File: src/rtl/coleta_votos_pkg.sv
// coleta_votos_pkg: shared state encoding, limits and width helper for the vote collector.
package coleta_votos_pkg;

    typedef enum logic [1:0] {ST_IDLE, ST_OPEN, ST_SEND} state_t;

    localparam int MAX_VOTERS = 8;

    function automatic int idw(input int n);
        return (n > 1) ? $clog2(n) : 1;
    endfunction

endpackage

File: src/rtl/coleta_votos_timeout.sv
// contador_timeout: loadable down-counter that stops at zero and flags it.
module contador_timeout #(
    parameter int TIMEOUT_CYC = 1000,
    localparam int TW = (TIMEOUT_CYC > 1) ? $clog2(TIMEOUT_CYC) : 1
) (
    input  logic clk,
    input  logic rst_n,
    input  logic load_i,
    input  logic dec_i,
    output logic zero_o
);

    logic [TW-1:0] r_cnt;

    always_ff @(posedge clk or negedge rst_n) begin
        if (!rst_n)
            r_cnt <= '0;
        else if (load_i)
            r_cnt <= TW'(TIMEOUT_CYC - 1);
        else if (dec_i && r_cnt != '0)
            r_cnt <= r_cnt - 1'b1;
    end

    assign zero_o = (r_cnt == '0);

endmodule

File: src/rtl/coleta_votos.sv
// coleta_votos: collects one yes/no vote per voter per session and hands the
// ballot vector to the vote counter over a valid/ready handshake.
module coleta_votos
    import coleta_votos_pkg::*;
#(
    parameter int N_VOTERS    = 3,
    parameter int TIMEOUT_CYC = 1000
) (
    input  logic                      clk,
    input  logic                      rst_n,
    input  logic                      start_i,
    input  logic                      vote_valid_i,
    input  logic [idw(N_VOTERS)-1:0]  vote_id_i,
    input  logic                      vote_val_i,
    output logic                      vote_ready_o,
    output logic [N_VOTERS-1:0]       v_o,
    output logic                      v_valid_o,
    input  logic                      v_ready_i,
    output logic [N_VOTERS-1:0]       voted_o,
    output logic                      busy_o,
    output logic                      vote_err_o,
    output logic                      timeout_o
);

    localparam int IDW = idw(N_VOTERS);

    state_t                r_state, w_state_nx;
    logic [N_VOTERS-1:0]   r_ballot, r_voted, w_onehot, w_voted_nx;
    logic                  w_offer, w_free, w_acc, w_done, w_zero, w_load;

    assign w_onehot   = N_VOTERS'(1) << vote_id_i;
    assign w_offer    = vote_valid_i & vote_ready_o;
    // An out-of-range id shifts the one-hot to zero, so the range test is explicit.
    assign w_free     = (int'(vote_id_i) < N_VOTERS) && ((r_voted & w_onehot) == '0);
    assign w_acc      = w_offer & w_free;
    assign w_voted_nx = r_voted | (w_acc ? w_onehot : '0);
    assign w_done     = &w_voted_nx;
    assign w_load     = (r_state == ST_IDLE) && start_i;

    contador_timeout #(.TIMEOUT_CYC(TIMEOUT_CYC)) u_timer (
        .clk    (clk),
        .rst_n  (rst_n),
        .load_i (w_load),
        .dec_i  (r_state == ST_OPEN),
        .zero_o (w_zero)
    );

    always_ff @(posedge clk or negedge rst_n) begin
        if (!rst_n)
            r_state <= ST_IDLE;
        else
            r_state <= w_state_nx;
    end

    always_comb begin
        w_state_nx   = r_state;
        vote_ready_o = 1'b0;
        v_valid_o    = 1'b0;
        busy_o       = (r_state != ST_IDLE);
        case (r_state)
            ST_IDLE: if (start_i) w_state_nx = ST_OPEN;
            ST_OPEN: begin
                vote_ready_o = 1'b1;
                if (w_done || w_zero) w_state_nx = ST_SEND;
            end
            ST_SEND: begin
                v_valid_o = 1'b1;
                if (v_ready_i) w_state_nx = ST_IDLE;
            end
            default: w_state_nx = ST_IDLE;
        endcase
    end

    always_ff @(posedge clk or negedge rst_n) begin
        if (!rst_n) begin
            r_ballot   <= '0;
            r_voted    <= '0;
            vote_err_o <= 1'b0;
            timeout_o  <= 1'b0;
        end else begin
            vote_err_o <= w_offer & ~w_free;
            if (w_load) begin
                r_ballot  <= '0;
                r_voted   <= '0;
                timeout_o <= 1'b0;
            end else if (w_acc) begin
                r_ballot <= r_ballot | (vote_val_i ? w_onehot : '0);
                r_voted  <= w_voted_nx;
            end
            // Completion in the final cycle takes priority over timeout.
            if (r_state == ST_OPEN && w_zero && !w_done)
                timeout_o <= 1'b1;
        end
    end

    assign v_o     = r_ballot;
    assign voted_o = r_voted;

endmodule
File: config.mk
export PLATFORM = asap7
export DESIGN_NAME = coleta_votos
export DESIGN_NICKNAME = d
export VERILOG_FILES = /design/src/rtl/coleta_votos_pkg.sv /design/src/rtl/coleta_votos_timeout.sv /design/src/rtl/coleta_votos.sv
export SDC_FILE = /design/constraint.sdc
export NUM_CORES = 1
export LEC_CHECK = 0
export BUFFER_PORTS_ARGS = -buffer_cell BUFx2_ASAP7_75t_R
export CAP_MARGIN = 20
export CELL_PAD_IN_SITES_DETAIL_PLACEMENT = 0
export CELL_PAD_IN_SITES_GLOBAL_PLACEMENT = 1
export CORE_MARGIN = 1
export CORE_UTILIZATION = 49
export CORNER = TC
export CTS_CLUSTER_SIZE = 8
export DETAILED_ROUTE_END_ITERATION = 6
export PLACE_DENSITY = 0.91
export SLEW_MARGIN = 0
export SYNTH_ARGS = -nofsm -noshare
export SYNTH_HDL_FRONTEND = slang
export SYNTH_SLANG_ARGS = --single-unit
File: constraint.sdc
# times in ps, capacitances in fF
create_clock -name clk -period 450 [get_ports clk]
set_input_delay 90 -clock clk [delete_from_list [all_inputs] [get_ports clk]]
set_output_delay 90 -clock clk [all_outputs]
set_load 5 [all_outputs]
==> results.md, run 1 <==
- Pin count of the biggest net entering global routing: 21
- Global-route wire length before repair: 535 um
- Cell Rows: 21
- Core area: 33.4 sq um
- Synth Area per Inst: 0.142 sq um
- M2 wire length: 117 um
- Initial drt markers: 28
- Clock tree sinks: 20
- Static Leak: 0.0136 uW
- Slew Limit Fails: 0
- Pre-CTS setup slack: 160 ps
- GR Util All Layers: 6.81%
- GPL Wtd Cong: 0.509
- Tmin final: 345 ps
- Die X: 7.92 um
- Seq/Total Area, Yosys: 44.2%
- Fmax: 2.90 GHz
- Most frequent cells in the layout: BUFx2 (21), DFFASRHQNx1 (20), TIEHIx1 (20)
- Worst EP arrival: 255 ps
- Yosys warning count: 1
- Initial Util: 51.4%
- Clock Path Buffers: 2
- Commonest non-fill, non-tap cell in the layout: BUFx2
- Startpoint class of the critical path: register
- Max-Cap Viols: 0
- ANT nets after route: 0
- H-tree Lvls: 1
- Placed Cells: 197
- DIE AREA: 62.6 sq um
- Max incr delay on CP: 94 ps
- Critical setup path kind: register to primary output
- Reg2reg setup slack: 189 ps
- CP required: 360 ps
- CTS tree: built
- CTS root buf: BUFx2
- Final Cycle Share: 76.7%
- Overflow left after global routing: 0
- DP HPWL: 243 um
- Syn Inst Count: 121
- Post-Syn Area: 17.1 sq um
- Via-per-instance ratio: 6.36
- R2R cell count: 4
- Cts bufs inserted: 3
- Final nets: 168
- Vias in the first global route: 1,175
- Routed WL: 316 um
- Slew HR: 72.5%
- Final Core Density: 60.9%
- M3 wire length: 153 um
- RR Startpoint: r_state[1]
- Total power: 232 uW
- Worst IR Drop VDD: 4.54 mV
- Fillcell total: 184
- RSZ-0062 raised after global routing: no
- Final Skew: 3.98 ps
- P&R area growth vs syn: 18.5%
- Status: complete, no violations
- CP endpoint kind: primary output
- CP bufs+invs: 3
- CP cell instances: INVx3 > NAND2x2 > INVx2 > BUFx2
- IO Port Bufs: 18
- Final TNS setup: 0 ps
- Die H: 7.92 um
- Via count: 1,272
- Final WS setup: 105 ps
- Cell family with most CP delay: flip-flops
- Power Dens Cells: 11,400 nW/um^2
- Worst hold-check path type: input pin to asynchronous set/reset pin
- # IOs: 19
- Post-CTS setup buffers: 0
- Critical path peak fanout: 11
- CTS resizes: 0
- Share of layout cells above drive strength 1: 29.1%
- FF-to-FF End: u_timer.r_cnt[7]
- DR WL/cell: 1.58 um
- Yosys cell types: 28
- Final setup fails: 0
- Slew of the pin with the lowest slew margin: 88.1 ps
- Synth Register Bits: 20
- Final hold violations: 0
- Routed wl M4: 32 um
- Critical Path Slowest Stage Cell: DFFASRHQNx1
- Clk pin slew, worst setup/hold paths: 31 ps
- DRC Markers: 0
- Hold buffers post-CTS: 0
- Drt first pass iters: 3
- Final antenna diode count: 0
- Final Non-Filler Cells: 200
- Clk Latency, worst-skew pair: 46 ps
-- cells in the mapped netlist --
| master | count | area (sq um) |
|---|---|---|
| OA21x2 | 9 | 0.919 |
| AND3x1 | 3 | 0.262 |
| NAND3x1 | 1 | 0.160 |
| TIEHIx1 | 1 | 0.0437 |
| NAND2x1 | 4 | 0.350 |
| AO22x1 | 2 | 0.262 |
| OR3x1 | 6 | 0.525 |
| NAND2x2 | 2 | 0.292 |
| AND4x1 | 12 | 1.22 |
| OR5x1 | 5 | 0.583 |
| AO21x1 | 8 | 0.700 |
| AND2x2 | 3 | 0.262 |
| OR4x1 | 1 | 0.102 |
| AO32x1 | 1 | 0.117 |
| INVx3 | 1 | 0.0729 |
| OA211x2 | 1 | 0.117 |
| NOR2x1 | 2 | 0.175 |
| OAI21x1 | 5 | 0.583 |
| OR2x2 | 4 | 0.350 |
| AND5x1 | 2 | 0.233 |
| BUFx6f | 2 | 0.292 |
| BUFx4f | 1 | 0.117 |
| AND5x2 | 2 | 0.583 |
| INVx2 | 2 | 0.117 |
| INVx1 | 18 | 0.787 |
| AO21x2 | 1 | 0.102 |
| DFFASRHQNx1 | 20 | 7.58 |
| AOI21x1 | 2 | 0.233 |
-- sequential cells by signal (all words and copies together), names as in the netlist --
name           count
r_state            2
timeout_o          1
u_timer.r_cnt     10
v_o                3
vote_err_o         1
voted_o            3
-- cells by family (layout without fill, tap and decap cells) --
family / after synthesis / in the layout / synth area share (%)
simple gates: 47 / 47 / 29.8
compound gates: 29 / 29 / 17.7
buf+inv: 24 / 42 / 8.08
flops: 20 / 20 / 44.2
other cells: 1 / 20 / 0.255
-- layer usage --
metal | share of wire (%) | vias up | track usage, %
M1 | - | 489 | -
M2 | 37 | 697 | 15.2
M3 | 48 | 71 | 13.3
M4 | 10 | 15 | 2.20
M5 | 4.1 | 0 | 2.79
M6 | 0 | 0 | 0
M7 | 0 | - | 0
-- where the power goes --
group | total, uW | switching [uW] | internal, uW
combinational | 114 | 65.7 | 48.1
clock | 21.9 | 14.9 | 6.99
sequential | 96.3 | 24.6 | 71.7
total | 232 | 105 | 127
-- worst register-to-register path, delay by kind of cell (launching register included) --
family	cells	stage delay [ps]
and+or+nand+nor	3	129
DFF	1	96
AOI/OAI and AO/OA	1	21
-- worst max path at each step --
stage / from / end / cells past startpoint
final: r_state[0] / vote_ready_o / 4
after global routing: r_state[0] / vote_ready_o / 4
after CTS: r_state[0] / vote_ready_o / 4
after detailed placement: r_state[0] / vote_ready_o / 4
after global placement: r_state[0] / vote_ready_o / 4
after floorplan: r_state[0] / vote_ready_o / 4
-- through the flow --
step	instance area [sq um]	hold WS (ps)
2_1_floorplan	18.0	59.8
3_3_place_gp	20.1	63.8
3_5_place_dp	20.1	64.8
4_1_cts	20.3	50.1
5_1_grt	20.3	48.4
6_report	20.3	50.3
-- area by class of cell --
class	count	area [sq um]	share of cell area (%)
multi-input combinational	76	8.14	40.0
clock buffer	3	0.219	1.08
sequential	20	7.58	37.3
inverter	21	0.977	4.81
tie	20	0.875	4.30
timing repair buffer	18	1.31	6.46
tap	42	1.22	6.03
Note: power is estimated with default switching activity, not from simulation.
==> run 2: changes to the inputs <==
--- a/config.mk
+++ b/config.mk
@@ -10,11 +10,11 @@
 export CELL_PAD_IN_SITES_DETAIL_PLACEMENT = 0
 export CELL_PAD_IN_SITES_GLOBAL_PLACEMENT = 1
 export CORE_MARGIN = 1
-export CORE_UTILIZATION = 49
+export CORE_UTILIZATION = 45
 export CORNER = TC
 export CTS_CLUSTER_SIZE = 8
 export DETAILED_ROUTE_END_ITERATION = 6
-export PLACE_DENSITY = 0.91
+export PLACE_DENSITY = 0.86
 export SLEW_MARGIN = 0
 export SYNTH_ARGS = -nofsm -noshare
 export SYNTH_HDL_FRONTEND = slang
==> constraint.sdc (replaced) <==
# times in ps, capacitances in fF
create_clock -name clk -period 350 [get_ports clk]
set_input_delay 70 -clock clk [delete_from_list [all_inputs] [get_ports clk]]
set_output_delay 70 -clock clk [all_outputs]
set_load 5 [all_outputs]
==> run 2 against run 1 <==
  * Power grew 34%
  * Via count about the same
  * First-iteration DRC count up 25%
  * Count of clock-buffer cells in the layout is 1 higher
  * Worst hold slack worse by 24 ps
  * Clock skew is 0.40 ps higher
  * Critical path type unchanged
  * Largest cell class unchanged
==> results.md, run 2 (same netlist as run 1, synthesis figures left out) <==
- Status: complete, no violations
- Worst hold-check path type: input pin to asynchronous set/reset pin
- Placed Cells: 199
- Share of layout cells above drive strength 1: 29.6%
- Flop pwr share: 39.9%
- CTS resizes: 0
- Post-CTS setup buffers: 0
- CP bufs+invs: 3
- Clock Path Buffers: 2
- DRC Markers: 0
- GPL Wtd Cong: 0.481
- Final antenna diode count: 0
- Critical Path Slowest Stage Cell: DFFASRHQNx1
- Biggest register: u_timer.r_cnt
- Commonest non-fill, non-tap cell in the layout: BUFx2
- Die X: 8.17 um
- Multi-input logic area: 8.14 sq um
- Initial Util: 47.3%
- DR WL/cell: 1.60 um
- Routed WL: 325 um
- CP cell instances: INVx3 > NAND2x2 > INVx2 > BUFx2
- Fillcell total: 203
- M3 wire length: 162 um
- Via count: 1,273
- Max-Cap Viols: 0
- Die H: 8.17 um
- Startpoint class of the critical path: register
- Max incr delay on CP: 96 ps
- Final setup fails: 0
- RR Startpoint: r_state[1]
- Clk Latency, worst-skew pair: 47 ps
- Reg2reg setup slack: 88 ps
- Worst IR Drop VDD: 4.44 mV
- Critical setup path kind: register to primary output
- GR Util All Layers: 6.14%
- Pin count of the biggest net entering global routing: 21
- Max reg flops: 10
- Routed wl M4: 20 um
- RSZ-0062 raised after global routing: no
- R2R cell count: 4
- DIE AREA: 66.8 sq um
- Cell Rows: 22
- IO Port Bufs: 18
- Slew Limit Fails: 0
- Cell family with most CP delay: flip-flops
- H-tree Lvls: 1
- Initial drt markers: 35
- DP HPWL: 248 um
- CTS root buf: BUFx2
- Worst hold slack: 26.0 ps
- Switching Power: 138 uW
- Combinational fraction of design power: 47.3%
- Clk pin slew, worst setup/hold paths: 36 ps
- Final Skew: 4.38 ps
- Via-per-instance ratio: 6.27
- Clock tree sinks: 20
- P&R area growth vs syn: 19.9%
- Final TNS setup: 0 ps
- ANT nets after route: 0
- Cts bufs inserted: 3
- Final nets: 168
- Vias in the first global route: 1,143
- Static Leak: 0.0138 uW
- Slew of the pin with the lowest slew margin: 87.0 ps
- M2 wire length: 131 um
- Drt first pass iters: 2
- Sw Share: 44.4%
- Register area: 7.58 sq um
- Final Non-Filler Cells: 203
- DR top layer: M5
- Overflow left after global routing: 0
- Final Core Density: 56.7%
- Power Dens Cells: 15,100 nW/um^2
- Global-route wire length before repair: 528 um
- Worst EP arrival: 260 ps
- Share of total power in the clock network: 12.8%
- Final Cycle Share: 94.4%
- CP endpoint kind: primary output
- Fmax: 3.03 GHz
- Tmin final: 330 ps
- Hold buffers post-CTS: 0
- Int Power: 172 uW
- Core area: 36.2 sq um
- Final hold violations: 0
- # IOs: 19
- Critical path peak fanout: 11
- CP required: 280 ps
- Pre-CTS setup slack: 78.5 ps
- Slew HR: 72.8%
- Most frequent cells in the layout: BUFx2 (21), DFFASRHQNx1 (20), TIEHIx1 (20)
- CTS tree: built
- FF-to-FF End: u_timer.r_cnt[7]
- Final WS setup: 19.5 ps
## run 2: changes by cell type in the layout (fill, tap and decap cells not counted), sizes merged
cell	change
BUF	+1
## run 2: area by class of cell
type,instances,area share [%]
tie cells,20,4.26
repair buffers,18,6.38
multi-input cells,76,39.6
inverters,21,4.75
well taps,44,6.24
clock buffers,4,1.91
flip-flops and latches,20,36.9
## run 2: power groups by stage
stage	clock network (uW)	registers (uW)	logic, uW
finish	39.7	124	147
detailed placement	0	126	147
global route	41.3	126	153
CTS	39.6	124	147
global placement	0	125	145
floorplan	0	121	127
## run 2: worst max path at each step
stage                            end  startpoint  slack (ps)  cells after the start
finish                  vote_ready_o  r_state[0]          20                      4
global route            vote_ready_o  r_state[0]           9                      4
CTS                     vote_ready_o  r_state[0]          21                      4
detailed placement      vote_ready_o  r_state[0]          79                      4
global placement        vote_ready_o  r_state[0]          83                      4
floorplan           u_timer.r_cnt[2]  r_state[0]         111                      6
## run 2: metal layers
layer	track usage [%]	vias up
M1	-	490
M6	0	0
M3	12.2	64
M4	1.80	14
M2	13.9	705
M5	2.14	0
M7	0	-
## run 2: metrics by stage
stage / instance area, sq um / total power, uW
after detailed placement: 20.2 / 273
after floorplan: 18.0 / 248
after global routing: 20.6 / 320
after global placement: 20.2 / 270
final: 20.6 / 310
after CTS: 20.6 / 311
==> run 3: changes to the inputs <==
--- a/config.mk
+++ b/config.mk
@@ -5,16 +5,17 @@
 export SDC_FILE = /design/constraint.sdc
 export NUM_CORES = 1
 export LEC_CHECK = 0
+export ABC_AREA = 1
 export BUFFER_PORTS_ARGS = -buffer_cell BUFx2_ASAP7_75t_R
 export CAP_MARGIN = 20
 export CELL_PAD_IN_SITES_DETAIL_PLACEMENT = 0
 export CELL_PAD_IN_SITES_GLOBAL_PLACEMENT = 1
 export CORE_MARGIN = 1
-export CORE_UTILIZATION = 45
+export CORE_UTILIZATION = 41
 export CORNER = TC
 export CTS_CLUSTER_SIZE = 8
 export DETAILED_ROUTE_END_ITERATION = 6
-export PLACE_DENSITY = 0.86
+export PLACE_DENSITY = 0.82
 export SLEW_MARGIN = 0
 export SYNTH_ARGS = -nofsm -noshare
 export SYNTH_HDL_FRONTEND = slang
==> constraint.sdc (replaced) <==
# times in ps, capacitances in fF
create_clock -name clk -period 270 [get_ports clk]
set_input_delay 54 -clock clk [delete_from_list [all_inputs] [get_ports clk]]
set_output_delay 54 -clock clk [all_outputs]
set_load 5 [all_outputs]
==> run 3 against run 2 <==
  * Worst setup slack got worse by 19 ps
  * Synthesized cell count increased by 3.3%
  * Design area increased by 15%
  * Clock skew decreased by 0.61 ps
  * Cell count increased by 15%
  * Critical path type is now register to register
==> results.md, run 3 <==
- Status: complete, no violations
- GPL Wtd Cong: 0.545
- Critical setup path kind: register to register
- R2R cell count: 9
- Synth area leader: DFFASRHQNx1
- DRC Markers: 0
- Worst IR Drop VDD: 3.68 mV
- Die H: 8.63 um
- Core area: 42.7 sq um
- Ys async rst share: 100%
- DP HPWL: 251 um
- Worst hold-check path type: input pin to asynchronous set/reset pin
- ANT nets after route: 0
- Global-route wire length before repair: 525 um
- Reg2reg setup slack: 0.3 ps
- Final hold violations: 0
- Commonest non-fill, non-tap cell in the layout: INVx1
- CTS root buf: BUFx2
- FF-to-FF End: u_timer.r_cnt[6]
- GR Util All Layers: 5.49%
- Clock tree sinks: 20
- Max reg flops: 10
- Post-Syn Area: 18.0 sq um
- Die X: 8.63 um
- Post-DP Area: 22.6 sq um
- RR Startpoint: u_timer.r_cnt[1]
- Slew of the pin with the lowest slew margin: 94.0 ps
- CTS tree: built
- Critical path peak fanout: 7
- # IOs: 19
- M2 usage in global routing: 11.5%
- CP endpoint kind: register
- Largest family of logic cells by synthesized area: simple AND/OR/NAND/NOR gates
- H-tree Lvls: 1
- DR WL/cell: 1.32 um
- Post-synth top area share: 42.1%
- Synth Register Bits: 20
- Biggest register: u_timer.r_cnt
- Yosys cell types: 23
- Slew HR: 70.6%
- DIE AREA: 74.5 sq um
- M4 usage in global routing: 1.31%
- Xor-xnor portion of the synthesized cell area: 3.56%
- Ys flop type: DFFASRHQNx1
- Cell Rows: 24
- Yosys warning count: 1
- Design Area, Final: 23.6 sq um
- Initial Util: 42.2%
- Routed WL: 310 um
- CTS resizes: 0
- Via-per-instance ratio: 5.25
- Cts bufs inserted: 3
- Most frequent cell after synthesis: INVx1
- Tmin final: 270 ps
- Static Leak: 0.0171 uW
- P&R area growth vs syn: 31.1%
- Final setup fails: 0
- Compound-Gate Fraction of Synth Area: 21.4%
- Simple-gate share of the synthesized area: 25.4%
- Clk pin slew, worst setup/hold paths: 33 ps
- Final nets: 196
- Slew Limit Fails: 0
- Initial drt markers: 1
- Worst hold slack: 12.6 ps
- Startpoint class of the critical path: register
- Hold buffers post-CTS: 0
- Final Cycle Share: 99.9%
- Drt first pass iters: 2
- Seq/Total Area, Yosys: 42.1%
- Post-synthesis adder-cell area fraction: 0%
- Clock Path Buffers: 2
- Area contributors post-synth: DFFASRHQNx1 (42%), OAI21x1 (8.4%), NOR2x1 (5.8%)
- CP required: 300 ps
- Syn Inst Count: 125
- Overflow left after global routing: 0
- Most Crowded Layer GR: M3
- Clk Latency, worst-skew pair: 46 ps
- Most frequent cells in the layout: INVx1 (22), BUFx2 (21), BUFx3 (21)
- Fmax: 3.71 GHz
- IO Port Bufs: 18
- Share of layout cells above drive strength 1: 38.7%
- Vias in the first global route: 1,185
- Final TNS setup: 0 ps
- Final antenna diode count: 0
- RSZ-0062 raised after global routing: yes
- Power Dens Cells: 22,000 nW/um^2
- Max-Cap Viols: 0
- GR M3 Demand/Resource: 11.6%
- Pin count of the biggest net entering global routing: 21
- Most frequent cells after synthesis: INVx1 (22), DFFASRHQNx1 (20), OAI21x1 (13), NOR2x1 (12), NAND2x1 (8)
- Final Skew: 3.77 ps
- Synth Area per Inst: 0.144 sq um
- Via count: 1,228
- Worst EP arrival: 300 ps
## run 3: cell count changes in the layout (fill, tap and decap cells not counted), moves of 3 or more
| cell | change |
|---|---|
| NAND2x2 | +4 |
| OR3x1 | -3 |
| AO21x1 | -6 |
| BUFx3 | +21 |
| AOI21x1 | +4 |
| AND4x1 | -12 |
| OR2x2 | -4 |
| NOR2x1 | +10 |
| NAND2x1 | +4 |
| OAI21x1 | +8 |
| OR5x1 | -5 |
| INVx1 | +4 |
## run 3: area by class of cell
| cell class | instances | area, sq um |
|---|---|---|
| clock buffer | 3 | 0.219 |
| fill | 246 | 19.1 |
| inverter | 23 | 1.02 |
| multi-input combinational | 79 | 9.08 |
| sequential | 20 | 7.58 |
| tap | 48 | 1.40 |
| tie | 20 | 0.875 |
| timing repair buffer | 41 | 3.44 |
## run 3: worst max-delay path, stage by stage, from the launching register on
cell         delay [ps]
DFFASRHQNx1          74
NAND2x2              24
NOR2x2               17
NAND3x2              19
NOR2x2               17
NAND2x2              15
OAI21x1              20
BUFx6f               27
OA21x2               28
NAND2x2              10
## run 3: how the worst max path moves through the flow
stage / from / endpoint / slack [ps] / depth (start not counted)
final: u_timer.r_cnt[1] / u_timer.r_cnt[6] / 0.3 / 9
after floorplan: u_timer.r_cnt[0] / u_timer.r_cnt[1] / -7 / 9
after global routing: u_timer.r_cnt[1] / u_timer.r_cnt[6] / -11 / 9
after CTS: u_timer.r_cnt[0] / u_timer.r_cnt[1] / 0.1 / 9
after detailed placement: u_timer.r_cnt[1] / u_timer.r_cnt[1] / 2 / 9
after global placement: vote_id_i[0] / r_state[1] / 8 / 9
## run 3: metrics by stage
| step | setup slack, ps | total power [uW] | instances | util [%] |
|---|---|---|---|---|
| after floorplan | -7.42 | 389 | 144 | - |
| after global placement | 7.79 | 458 | 223 | 53.0 |
| after detailed placement | 1.94 | 462 | 223 | 53.0 |
| after CTS | 0.0988 | 521 | 232 | 54.9 |
| after global routing | -11.3 | 540 | 234 | 55.3 |
| final | 0.315 | 520 | 234 | 55.3 |
## run 3: kinds of logic (layout without fill, tap and decap cells)
group | Yosys count | in the layout
AND/OR/NAND/NOR | 43 | 43
AO/OA/AOI/OAI | 32 | 32
buffers and inverters | 25 | 67
flip-flops | 20 | 20
XOR/XNOR | 4 | 4
other | 1 | 20
## run 3: power by group
group          switching, uW  internal (uW)
sequential              26.5            123
combinational            186            146
clock                   25.6           11.6
total                    238            281
## run 3: what timing repair did
item | CTS | global route
setup buffers | 6 | 3
pin swaps | 3 | 3
endpoints found under the setup margin | 2 | 12
## run 3: metal layers
layer | vias to the layer above | routed length [um]
M1 | 496 | -
M3 | 40 | 160
M5 | 0 | 9
M7 | - | 0
M4 | 11 | 15
M6 | 0 | 0
M2 | 681 | 124
